--- src/rtl/decoder_select_arbiter.sv ---
// Round-robin arbiter that owns the select lines of a 16-way decoded resource.
// Registered select/grant, one dead cycle between owners, optional hold timeout.
module decoder_select_arbiter #(
   parameter int MAX_HOLD = 16
) (
   input  logic        clk,
   input  logic        rst_n,
   input  logic [15:0] request,
   input  logic        done,
   output logic        grant_valid,
   output logic [3:0]  grant_index,
   output logic [15:0] grant,
   output logic        timeout_pulse
);

   typedef enum logic {IDLE, GRANTED} state_t;

   localparam logic [7:0] HOLD_LAST = (MAX_HOLD == 0) ? 8'd0 : 8'(MAX_HOLD - 1);

   state_t     state;
   logic [3:0] pointer;
   logic [7:0] hold_count;
   logic [3:0] winner;
   logic       winner_found;
   logic       timeout_hit;
   logic       release_now;

   // Search begins at the pointer, so the previous winner is examined last.
   always_comb begin
      winner       = 4'd0;
      winner_found = 1'b0;
      for (int i = 0; i < 16; i++) begin
         if (!winner_found && request[pointer + 4'(i)]) begin
            winner       = pointer + 4'(i);
            winner_found = 1'b1;
         end
      end
   end

   always_comb begin
      timeout_hit = (MAX_HOLD != 0) && (hold_count == HOLD_LAST);
      release_now = done || !request[grant_index] || timeout_hit;
   end

   // Every release returns to IDLE, which guarantees a dead cycle before the select moves.
   always_ff @(posedge clk) begin
      if (!rst_n) begin
         state         <= IDLE;
         pointer       <= 4'd0;
         hold_count    <= 8'd0;
         grant_valid   <= 1'b0;
         grant_index   <= 4'd0;
         grant         <= 16'd0;
         timeout_pulse <= 1'b0;
      end else begin
         timeout_pulse <= 1'b0;
         case (state)
            IDLE: begin
               if (winner_found) begin
                  state       <= GRANTED;
                  grant_valid <= 1'b1;
                  grant_index <= winner;
                  grant       <= 16'd1 << winner;
                  pointer     <= winner + 4'd1;
                  hold_count  <= 8'd0;
               end
            end
            GRANTED: begin
               if (release_now) begin
                  state         <= IDLE;
                  grant_valid   <= 1'b0;
                  grant         <= 16'd0;
                  hold_count    <= 8'd0;
                  timeout_pulse <= timeout_hit && !done && request[grant_index];
               end else if (hold_count != 8'hFF) begin
                  hold_count <= hold_count + 8'd1;
               end
            end
            default: state <= IDLE;
         endcase
      end
   end

endmodule

--- config.mk ---
export PLATFORM = ihp-sg13g2
export DESIGN_NAME = decoder_select_arbiter
export DESIGN_NICKNAME = d
export VERILOG_FILES = /design/src/rtl/decoder_select_arbiter.sv
export SDC_FILE = /design/constraint.sdc
export NUM_CORES = 1
export LEC_CHECK = 0
export ABC_AREA = 0
export ABC_CLOCK_PERIOD_IN_PS = 4520
export BUFFER_PORTS_ARGS = -buffer_cell sg13g2_buf_2
export CORE_MARGIN = 20
export CORE_UTILIZATION = 54
export DETAILED_ROUTE_END_ITERATION = 16
export HOLD_SLACK_MARGIN = 0.03
export PLACE_DENSITY = 0.72
export REMOVE_ABC_BUFFERS = 1
export SYNTH_ARGS = -nofsm -noshare
export SYNTH_HDL_FRONTEND = slang
export SYNTH_SLANG_ARGS = --single-unit
export TNS_END_PERCENT = 10
--- constraint.sdc ---
create_clock -name clk -period 4.52 [get_ports clk]
set_input_delay 0.904 -clock clk [delete_from_list [all_inputs] [get_ports clk]]
set_output_delay 0.904 -clock clk [all_outputs]
set_load 0.005 [all_outputs]
Word-level counts from Yosys, hierarchy flattened:

Cells that the tools add are included.

* mux-type cells: 79
* equality and inequality tests: 5
* shifts and indexed selects: 1
* order comparisons: 17
* $add $sub $neg: 17
* reductions and logical operators: 40
* bitwise logic cells: 1

Operators by type and width (number)
* 4-bit by 5-bit < comparator with 1-bit output, second input constant: 17
* 1-bit binary-select mux with 4-bit select: 17
* 4-bit two-way mux: 16
* 1-bit two-way mux: 37
* 4-bit adder, second input constant: 8
* 16-bit two-way mux: 2
* 16-bit one-hot mux with 2 select lines: 1
* 8-bit two-way mux: 3
* 1-bit logical AND: 17
* 1-bit logical NOT: 17
* 4-bit by 3-bit adder with 4-bit output, second input constant: 4
* 8-bit one-hot mux with 2 select lines: 1
* 1-bit by 4-bit left shift with 16-bit output, first input constant: 1
* 4-bit by 1-bit adder with 4-bit output, second input constant: 2
* 4-bit by 2-bit adder with 4-bit output, second input constant: 2
* 8-bit by 1-bit adder with 8-bit output, second input constant: 1
* 8-bit by 4-bit equality test with 1-bit output, second input constant: 1
* 8-bit != test, second input constant: 1
* 2-bit AND reduction: 3
* 1-bit one-hot mux with 2 select lines: 2
* 3-bit by 1-bit != test with 1-bit output, second input constant: 1
* 3-bit AND reduction: 1
* 1-bit logical OR: 2
* 2-bit by 1-bit != test with 1-bit output, second input constant: 1
* other kinds (2): 2

* word-level logic and storage cells: 167
* input port bits: 19
* flip-flop bits (word level): 35

Logic depth before layout (Yosys ltp):

Gate-level depths: netlist (run 1).

* word-level depth: 51
* mapped depth: 17
* gate-level depth less buffers: 11

Worst setup path after synthesis (run 1):

Ideal clock, no wire load.

* path kind: input-to-reg
* from: input request[5]
* to: register grant[0]
* setup time: 122 ps
* data required time: 4398 ps
* buffers on the path: 4
* cell stages on the path: 15
* data arrival time: 2744 ps
* slack: 1654 ps
* cells stage by stage: mux2_1 -> mux2_1 -> buf_1 -> mux4_1 -> or3_1 -> or3_1 -> buf_2 -> or4_1 -> and4_1 -> o21ai_1 -> and2_1 -> buf_4 -> or2_1 -> buf_2 -> o21ai_1

* cells in the longest elaborated chain, start to end: 51
* elaborated cells between the ends (all ways): 105
* classes of those cells: eq/ne (2); shift (1); mux (68); reduce/logical (34)

RTL lines
* from (decl): line 8 `input logic [15:0] request,`
* 1-bit binary-select mux with 4-bit select: line 33 `if (!winner_found && request[pointer + 4'(i)]) begin`
* 1-bit two-way mux (implied by the code): line 33
* 1-bit two-way mux: line 33
* 1-bit logical NOT: line 33
* 1-bit logical AND: line 33
* 1-bit two-way mux: line 33
* 1-bit logical NOT: line 33
* 1-bit logical AND: line 33
* (+35 left out)
* 1-bit logical AND: line 33
* 1-bit two-way mux: line 33
* 1-bit logical NOT: line 33
* 1-bit logical AND: line 33
* 4-bit two-way mux: line 33
* 1-bit by 4-bit left shift with 16-bit output: line 63 `grant <= 16'd1 << winner;`
* 16-bit two-way mux: line 59 `if (winner_found) begin`
* 16-bit one-hot mux with 2 select lines: line 57 `case (state)`
* to (signal assigned): line 63
* to (decl): line 12 `output logic [15:0] grant,`

Several ways; a longest one is shown, not always the timed one. The select of a mux whose other input is x is not followed.
A chain may end at the register's enable or synchronous reset.

Final worst setup path (run 1):

* from: register pointer[1]
* to: register grant[8]

* cells in the longest elaborated chain, start to end: 51
* elaborated cells between the ends (all ways): 114
* classes of those cells: add/sub (15); eq/ne (1); shift (1); mux (66); reduce/logical (31)

RTL lines
* from (decl): line 21 `logic [3:0] pointer;`
* from (signal assigned): line 64 `pointer <= winner + 4'd1;`
* parallel branches: the longest is 51 deep, another holds 4-bit by 1-bit adder with 4-bit output

Several ways; the timed one is not identified. The select of a mux whose other input is x is not followed.

==> results of run 1 <==
[critical path, cell delays in order (launching register included)]
cell      delay (ns)
dfrbpq_1        0.26
buf_1           0.20
buf_1           0.26
nand3_1         0.15
xnor2_1         0.30
mux4_1          0.35
or3_1           0.19
or3_1           0.21
buf_1           0.15
nor4_1          0.30
nor2b_1         0.22
nor2b_1         0.06
nor2_1          0.12
buf_1           0.20
buf_1           0.20
nand2_1         0.09
o21ai_1         0.05
[cells in the final DEF, fill, tap and decap left out, types with 9 or more instances in the layout]
master    Yosys  routed
nand2b_1     13      13
o21ai_1      50      50
nand2_1      38      38
mux2_1       35      35
nand3b_1     16      16
buf_4         4       9
mux4_1       20      20
buf_1        28      29
dfrbpq_1     35      35
tiehi         1      35
a21oi_1      25      25
nor3_1       15      15
nor2_1       27      27
nor2b_1      17      17
and2_1       16      16
inv_1        11      16
nand3_1      21      21
a22oi_1       9       9
buf_2        12      40
a21o_1        9       9
[cells by family (layout without fill, tap and decap cells)]
family / count (synthesis) / in the layout / share of synthesized area [%]
buffers and inverters: 61 / 95 / 8.75
flip-flops: 35 / 35 / 25.1
XOR/XNOR: 7 / 7 / 1.49
other: 1 / 35 / 0.106
AND/OR/NAND/NOR: 212 / 212 / 29.6
multiplexers: 55 / 55 / 20.4
AO/OA/AOI/OAI: 100 / 100 / 14.5
[path summary, 6_finish.rpt]
check,cells past startpoint,to,slack [ns],from
hold reg to reg,2,grant[0],0.28,grant[0]
hold / removal,2,grant[0],0.28,grant[0]
setup reg to reg,16,grant[8],1.10,pointer[1]
setup / recovery,16,grant[8],1.10,pointer[1]
[state kept, by name, summed over array words and instances, names as in the netlist]
signal / flops
grant_index: 4
hold_count: 8
pointer: 4
state: 1
grant: 16
timeout_pulse: 1
grant_valid: 1
[routing by layer]
metal / vias up / part of all wire (%) / wire length [um]
Metal5: - / 0 / 0
Metal2: 1667 / 50 / 7040
Metal1: 1841 / - / -
Metal4: 0 / 4.0 / 570
Metal3: 106 / 46 / 6540
[power groups by stage]
stage | logic (W) | registers [W] | clock network (W)
2_1_floorplan | 0.00109 | 0.000578 | 0
3_3_place_gp | 0.00146 | 0.000531 | 0
3_5_place_dp | 0.00148 | 0.000532 | 0
4_1_cts | 0.00148 | 0.000527 | 0.000155
5_1_grt | 0.00163 | 0.000531 | 0.000170
6_report | 0.00151 | 0.000526 | 0.000151
[stage by stage]
stage	hold WS [ns]	instances
floorplan	0.270	456
global placement	0.273	525
detailed placement	0.276	525
CTS	0.287	539
global route	0.295	539
finish	0.285	539
[Yosys cell counts, types with 9 or more instances]
cell,n,share of area [%]
a22oi_1,9,1.4
nor3_1,15,2.0
mux2_1,35,9.3
mux4_1,20,11
nand3b_1,16,3.0
buf_2,12,1.6
nor2b_1,17,2.3
nor2_1,27,2.9
nand2_1,38,4.0
nand3_1,21,2.8
o21ai_1,50,6.6
nand2b_1,13,1.7
buf_1,28,3.0
dfrbpq_1,35,25
a21o_1,9,1.7
a21oi_1,25,3.3
and2_1,16,2.1
inv_1,11,0.88
[area by class of cell]
cell class / count / area, um^2 / area share (%)
flip-flops and latches: 35 / 1710 / 23.5
tie cells: 35 / 254 / 3.49
inverters: 12 / 67.1 / 0.921
clock inverters: 5 / 27.2 / 0.374
multi-input cells: 374 / 4520 / 62.0
repair buffers: 69 / 573 / 7.87
clock buffers: 9 / 131 / 1.79
==> results by group, run 1 <==
Finish
  – Fillers: between 600 and 700
  – Layout area overhead: 6.53%
  – Antenna Cells: 0
  – Design area: about 7300 um^2
  – Fraction of layout cells with a size suffix above 1: 10.9%
  – Final Core Density: just under 60%
  – Fin nets: 555

Setup path
  – CP max FO: 8
  – CP Class: register to register
  – CP Launch Type: register
  – CP Data Required Time: around 4.6 ns
  – Critical path endpoint category: register
  – CP arrival: 3.50 ns

Global routing
  – Pin count of the biggest net entering global routing: 9
  – Most Used Layer, Global Route: Metal2
  – Metal3 usage in global routing: between 10% and 20%
  – First-pass GRT wire length: ~23,000 um
  – Gr usage total: under 10%
  – GR Layer Usage Metal4: less than 1%
  – Total gr overflow: 0
  – GR Util Metal2: approximately 20%
  – Vias in the first global route: 3,639
  – Antenna violations before repair: 0

Power
  – Clk pwr share: roughly 6.9%
  – Sw Ratio: between 40% and 50%
  – P_int: around 0.0012 W
  – Total power: between 0.002 and 0.0025 W
  – PwrDens: approximately 300 nW/um^2
  – Lkg Pwr: 344 nW
  – NetSw: between 0.0009 and 0.001 W
  – Combinational fraction of design power: between 60% and 70%
  – Sequential share of power: 24.1%
  – VDD IR max: 3.60 mV

Routing
  – Wirelength per Cell: 26.2 um
  – Router iterations before antenna repair: 4
  – Iteration-0 DRC Markers: 270
  – Post-DRT Antenna Nets: 0
  – DRC viols: 0
  – DR vias/cell: 6.71
  – Post-Route WL: 14,100 um
  – DR vias: around 3,600

Floorplan
  – Die height: between 150 and 200 um
  – Tapcells: 0
  – CORE AREA: about 12,000 um^2
  – Total die area: roughly 23,000 um^2
  – # rows: 29
  – # IOs: between 40 and 50
  – Initial core utilization: 55.6%
  – Die width: approximately 150 um

Timing
  – FMAX: 292 MHz
  – Fin crit share: about 76%
  – Final Hold Viols: 0
  – Final setup viols: 0
  – Min Clock Period, post-route: between 3 and 4 ns
  – Worst slew pin tran: 0.505 ns
  – Setup TNS: 0 ns
  – Fin. max-slew vios: 0
  – RSZ-0062 raised after global routing: no
  – Setup Skew: 0.00364 ns
  – Setup ws final: approximately 1.1 ns
  – Slew headroom: roughly four fifths
  – Pins over their fanout limit: 0

CTS
  – Hold Buf Count CTS: 0
  – Clock buffer depth: 2
  – CTS H-tree lvls: 3
  – CTS tree: done
  – Clk slew on worst S/H paths: around 0.04 ns
  – Resized Gates After CTS: 0
  – Post CTS Setup Buffer Count: 0
  – CTS sink count: 35
  – Worst-Skew Late Latency: around 0.22 ns
  – CTS root buf: buf_4
  – Total clock buffers created by CTS: 9

Run
  – Max_cap viols: 0

Synth
  – Synth Register Bits: 35
  – Area of the mapped netlist: 6840 um^2
  – Sequential fraction of the synthesis area: approximately 25%
  – Syn Inst Count: 471
  – Avg Synthesized Cell Area: about 15 um^2
  – Top_reg_cell synth: dfrbpq_1
  – Synth warn: 1
  – Post-synth cell types: 38

Place
  – DP Area: just over 7000 um^2
  – GP Congestion: approximately 0.56
  – Dpl hpwl: 11,400 um
  – IO buf count: 40
  – Pre-CTS WS: 1.00 ns

Min path
  – Hold crit path type: register to register

Status
  – Status: complete, no violations
No activity file was read; power rests on OpenSTA's default activity.
==> run 2, diff against run 1 <==
--- a/config.mk
+++ b/config.mk
@@ -6,7 +6,7 @@
 export NUM_CORES = 1
 export LEC_CHECK = 0
 export ABC_AREA = 0
-export ABC_CLOCK_PERIOD_IN_PS = 4520
+export ABC_CLOCK_PERIOD_IN_PS = 3150
 export BUFFER_PORTS_ARGS = -buffer_cell sg13g2_buf_2
 export CORE_MARGIN = 20
 export CORE_UTILIZATION = 54
==> constraint.sdc (replaced) <==
create_clock -name clk -period 3.15 [get_ports clk]
set_input_delay 0.63 -clock clk [delete_from_list [all_inputs] [get_ports clk]]
set_output_delay 0.63 -clock clk [all_outputs]
set_load 0.005 [all_outputs]
==> results by group, run 2 (synthesis gave the netlist of run 1 again) <==
Power
  – Lkg Pwr: 340 nW (-1.2%)
  – Total power: 0.00319 W (+46%)
  – VDD IR max: 4.04 mV (+12%)
  – PwrDens: 431 nW/um^2 (+44%)

Floorplan
  – Tapcells: 0 (unchanged)
  – # rows: 29 (unchanged)
  – # IOs: 41 (unchanged)
  – Die height: 153 um (unchanged)
  – Initial core utilization: 55.6% (unchanged)
  – Total die area: 23,300 um^2 (unchanged)
  – Die width: 153 um (unchanged)
  – CORE AREA: 12,300 um^2 (unchanged)

CTS
  – Hold Buf Count CTS: 0 (unchanged)
  – Clk slew on worst S/H paths: 0.04 ns (about the same)
  – Total clock buffers created by CTS: 9 (unchanged)
  – CTS root buf: buf_4
  – CTS sink count: 35 (unchanged)
  – Clock buffer depth: 2 (unchanged)
  – CTS H-tree lvls: 3 (unchanged)
  – CTS tree: done
  – Worst-Skew Late Latency: 0.23 ns (about the same)

Setup path
  – FF-to-FF setup slack: 0.20 ns (-0.90 ns)
  – CP Class: register to register
  – CP max FO: 8 (unchanged)
  – CP max stage cell: dfrbpq_1
  – RR Endpoint: pointer[3]
  – CP max stage delay: 0.28 ns (-0.07 ns)
  – Delay-heaviest family, CP: simple AND/OR/NAND/NOR gates
  – FF-to-FF Start: pointer[0]
  – CP Data Required Time: 3.24 ns (-1.36 ns)
  – Critical path endpoint category: register
  – CP Launch Type: register
  – Reg2Reg Depth: 14 (-2)
  – Cell Chain, Critical Path: buf_2 -> buf_1 -> mux2_1 -> mux4_1 -> mux2_1 -> or3_1 -> or3_1 -> buf_1 -> or4_1 -> and4_1 -> o21ai_1 -> and3_1 -> nand4_1 -> nand3_1
  – CP bufs+invs: 3 (-2)
  – CP arrival: 3.04 ns (-0.46 ns)

Routing
  – DRC viols: 0 (unchanged)
  – Iteration-0 DRC Markers: 267 (-1.1%)
  – Post-Route WL: 14,400 um (+2.1%)
  – Router iterations before antenna repair: 4 (unchanged)
  – Post-DRT Antenna Nets: 0 (unchanged)
  – Wirelength per Cell: 26.3 um (about the same)
  – DR vias: 3,683 (+1.9%)
  – DR vias/cell: 6.70 (-0.13%)

Finish
  – Fraction of layout cells with a size suffix above 1: 12.2% (+1.2 points)
  – Commonest non-fill, non-tap cell in the layout: o21ai_1
  – Top reg by flops: grant
  – Commonest non-fill, non-tap cells in the layout: o21ai_1, buf_2, nand2_1
  – Antenna Cells: 0 (unchanged)
  – Max reg flops: 16 (unchanged)
  – Layout area overhead: 8.14%
  – Final Core Density: 60.1% (+0.90 points)
  – Regs by FF count: grant (16), hold_count (8)
  – Fin nets: 566 (+2.0%)

Timing
  – Min Clock Period, post-route: 2.95 ns (-0.471 ns)
  – Final Hold Viols: 0 (unchanged)
  – Final setup viols: 0 (unchanged)
  – Fin. max-slew vios: 0 (unchanged)
  – Pins over their fanout limit: 0 (unchanged)
  – Setup Skew: 0.00664 ns (+0.00300 ns)
  – Worst slew pin tran: 0.430 ns (-0.0758 ns)
  – Fin crit share: 93.7% (+18 points)
  – FMAX: 339 MHz (+16%)
  – RSZ-0062 raised after global routing: no
  – Slew headroom: 82.9% (+3.0 points)
  – Setup TNS: 0 ns (unchanged)
  – Final hold slack: 0.284 ns (-0.000410 ns)

Global routing
  – First-pass GRT wire length: 23,800 um (+5.6%)
  – Gr usage total: 8.63% (+0.45 points)
  – Total gr overflow: 0 (unchanged)
  – Vias in the first global route: 3,824 (+5.1%)
  – Antenna violations before repair: 0 (unchanged)
  – Pin count of the biggest net entering global routing: 9 (unchanged)

Min path
  – Worst Hold End: grant[0]
  – Hold Path Depth: 2 (unchanged)
  – Hold crit path type: register to register
  – Hold Startpoint: grant[0]

Status
  – Status: complete, no violations

Run
  – Max_cap viols: 0 (unchanged)

Place
  – GP Congestion: 0.559 (+0.65%)
  – IO buf count: 40 (unchanged)
  – Dpl hpwl: 11,700 um (+2.3%)
## run 2: cell types whose count changed in the layout (fill, tap and decap cells not counted)
| cell | change |
|---|---|
| nor2b_1 | -1 |
| buf_2 | +6 |
| buf_1 | +4 |
| buf_8 | +1 |
| nor2b_2 | +1 |
## run 2: how the worst max path moves through the flow
| stage | from | to | slack (ns) | depth (start not counted) |
|---|---|---|---|---|
| final | pointer[0] | pointer[3] | 0.20 | 14 |
| after global placement | request[11] | grant[9] | 0.23 | 13 |
| after CTS | pointer[0] | pointer[3] | 0.24 | 14 |
| after global routing | pointer[1] | grant[6] | 0.003 | 14 |
| after detailed placement | request[15] | grant[13] | 0.19 | 13 |
| after floorplan | pointer[0] | grant_valid | 0.03 | 10 |
## run 2: repair_timing
action,in CTS,in global routing
gates resized for setup,0,1
setup endpoints to repair,0,4
setup buffers,0,0
## run 2: area by class of cell
class / instances / area, um^2
clock inverter: 5 / 27.2
tie: 35 / 254
inverter: 12 / 67.1
multi-input combinational: 374 / 4520
timing repair buffer: 80 / 680
clock buffer: 9 / 131
fill: 679 / 4920
sequential: 35 / 1710
## run 2: through the flow
stage	area [um^2]	cells	setup WS [ns]
finish	7400	550	0.200
global route	7400	550	0.00278
CTS	7390	550	0.244
detailed placement	7240	536	0.191
global placement	7240	536	0.230
floorplan	6560	456	0.0330
## run 2: report_power, final
part	switching, W	internal [W]
registers	0.0000578	0.000707
logic	0.00124	0.000969
clock network	0.000108	0.000109
## run 2: per-layer routing
metal	up-vias	GRT usage (%)	wire length [um]
Metal1	1866	-	-
Metal2	1723	22.3	7350
Metal3	94	13.3	6550
Metal4	0	0.0978	545
Metal5	-	0	0
## run 2: tightest hold or removal path, stage by stage, from the launching register on
cell and delay, ns:
dfrbpq_1 0.18, nand2_1 0.04, o21ai_1 0.04
==> run 3, diff against run 2 <==
--- a/config.mk
+++ b/config.mk
@@ -13,7 +13,6 @@
 export DETAILED_ROUTE_END_ITERATION = 16
 export HOLD_SLACK_MARGIN = 0.03
 export PLACE_DENSITY = 0.72
-export REMOVE_ABC_BUFFERS = 1
 export SYNTH_ARGS = -nofsm -noshare
 export SYNTH_HDL_FRONTEND = slang
 export SYNTH_SLANG_ARGS = --single-unit
==> results by group, run 3 (synthesis gave the netlist of run 1 again) <==
Status
  – Status: complete, no violations

Floorplan
  – # rows: 29 (unchanged)
  – Total die area: 23,300 um^2 (unchanged)
  – Die height: 153 um (unchanged)
  – CORE AREA: 12,300 um^2 (unchanged)
  – Die width: 153 um (unchanged)
  – Tapcells: 0 (unchanged)
  – Initial core utilization: 55.6% (unchanged)
  – # IOs: 41 (unchanged)

Finish
  – Regs by FF count: grant (16), hold_count (8)
  – Fin nets: 568 (+0.35%)
  – Design area: 7420 um^2 (+0.29%)
  – Commonest non-fill, non-tap cell in the layout: o21ai_1
  – FF+latch area: 1710 um^2 (unchanged)
  – Multi-input logic area: 4520 um^2 (unchanged)
  – Fillers: 663 (-2.4%)
  – Top reg by flops: grant
  – Max reg flops: 16 (unchanged)
  – Fraction of layout cells with a size suffix above 1: 11.4% (-0.77 points)
  – Final Core Density: 60.3% (+0.18 points)
  – Layout area overhead: 8.46%
  – Commonest non-fill, non-tap cells in the layout: o21ai_1, buf_2, buf_1
  – Antenna Cells: 0 (unchanged)

CTS
  – Worst-Skew Late Latency: 0.22 ns (about the same)
  – Hold Buf Count CTS: 0 (unchanged)
  – CTS H-tree lvls: 3 (unchanged)
  – Clock buffer depth: 2 (unchanged)
  – Clk slew on worst S/H paths: 0.04 ns (about the same)
  – CTS sink count: 35 (unchanged)
  – CTS root buf: buf_4
  – Total clock buffers created by CTS: 9 (unchanged)
  – CTS tree: done

Power
  – Total power: 0.00319 W (+0.12%)
  – VDD IR max: 5.40 mV (+34%)
  – PwrDens: 430 nW/um^2 (-0.17%)
  – Lkg Pwr: 340 nW (about the same)

Routing
  – DR vias/cell: 6.88 (+2.7%)
  – DRT Metal2 WL: 7050 um (-4.0%)
  – DR vias: 3,797 (+3.1%)
  – Router iterations before antenna repair: 5 (+1)
  – Wirelength per Cell: 26.3 um (about the same)
  – DR WL Metal4: 718 um (+32%)
  – DRC viols: 0 (unchanged)
  – Post-DRT Antenna Nets: 0 (unchanged)
  – Iteration-0 DRC Markers: 219 (-18%)
  – Metal3 WL: 6720 um (+2.5%)
  – Post-Route WL: 14,500 um (+0.38%)

Timing
  – Slew headroom: 82.3% (-0.53 points)
  – FMAX: 341 MHz (+0.65%)
  – Pins over their fanout limit: 0 (unchanged)
  – Final setup viols: 0 (unchanged)
  – Setup TNS: 0 ns (unchanged)
  – Fin crit share: 93.0% (-0.61 points)
  – Worst slew pin tran: 0.443 ns (+0.0132 ns)
  – Min Clock Period, post-route: 2.93 ns (-0.0192 ns)
  – Setup Skew: 0.00541 ns (-0.00122 ns)
  – RSZ-0062 raised after global routing: no
  – Final Hold Viols: 0 (unchanged)
  – Setup ws final: 0.219 ns (+0.0192 ns)
  – Fin. max-slew vios: 0 (unchanged)

Setup path
  – Cell Chain, Critical Path: buf_1 -> buf_1 -> nor2b_1 -> nand3b_1 -> nand4_1 -> buf_1 -> or4_1 -> nor2_1 -> nand2b_1 -> a221oi_1 -> nor2_1 -> nand3b_1 -> o21ai_1
  – Critical path endpoint category: register
  – CP max stage cell: buf_1
  – CP max stage delay: 0.30 ns (+0.02 ns)
  – CP max FO: 8 (unchanged)
  – CP Launch Type: register
  – CP Data Required Time: 3.23 ns (about the same)
  – Cell mode on critical path: buf_1
  – CP Class: register to register
  – CP arrival: 3.01 ns (-0.03 ns)

Place
  – DP Area: 7260 um^2 (+0.30%)
  – Pre-CTS WS: 0.200 ns (+0.00924 ns)
  – Dpl hpwl: 11,700 um (+0.25%)
  – IO buf count: 40 (unchanged)
  – GP Congestion: 0.547 (-2.1%)

Min path
  – Hold crit path type: register to register

Global routing
  – Total gr overflow: 0 (unchanged)
  – Gr usage total: 8.57% (-0.055 points)
  – Pin count of the biggest net entering global routing: 9 (unchanged)
  – First-pass GRT wire length: 23,600 um (-0.64%)
  – Vias in the first global route: 3,737 (-2.3%)
  – Antenna violations before repair: 0 (unchanged)

Run
  – Max_cap viols: 0 (unchanged)
==> run 3: what timing repair did <==
action / CTS / global route
setup endpoints to repair: 0 / 8
resized for setup: 0 / 1
setup buffers: 0 / 0
==> run 3: worst max-delay path, delay by kind of cell (launching register included) <==
| kind | cells | cell delay [ns] |
|---|---|---|
| AO/OA/AOI/OAI | 2 | 0.43 |
| buffers and inverters | 3 | 0.66 |
| flip-flops | 1 | 0.25 |
| AND/OR/NAND/NOR | 8 | 1.45 |
==> run 3: metrics by stage <==
stage	hold WS (ns)	instances
floorplan	0.270	505
global placement	0.275	538
detailed placement	0.276	538
CTS	0.288	552
global route	0.296	552
finish	0.284	552
==> run 3: path summary, 6_finish.rpt <==
path,start,endpoint,slack (ns),cells past startpoint
max reg2reg,pointer[1],grant[10],0.22,13
max,pointer[1],grant[10],0.22,13
min reg2reg,grant[12],grant[12],0.28,2
min,grant[12],grant[12],0.28,2
==> run 3: layout make-up <==
cell class                      count  area share (%)
Multi-Input combinational cell    374            61.0
Sequential cell                    35            23.1
Timing Repair Buffer               82            9.46
Tie cell                           35            3.42
Clock buffer                        9            1.76
Inverter                           12           0.905
Clock inverter                      5           0.367
==> run 3: per-layer routing <==
metal / global-route usage (%) / share of wire, %
Metal3: 13.8 / 46
Metal2: 21.4 / 49
Metal4: 0.0978 / 5.0
Metal5: 0 / 0.048
==> run 3: power by group <==
group          switching, W  total (W)  internal [W]
registers         0.0000560   0.000763      0.000707
logic               0.00124    0.00222      0.000976
clock network      0.000104   0.000214      0.000109
total               0.00140    0.00319       0.00179
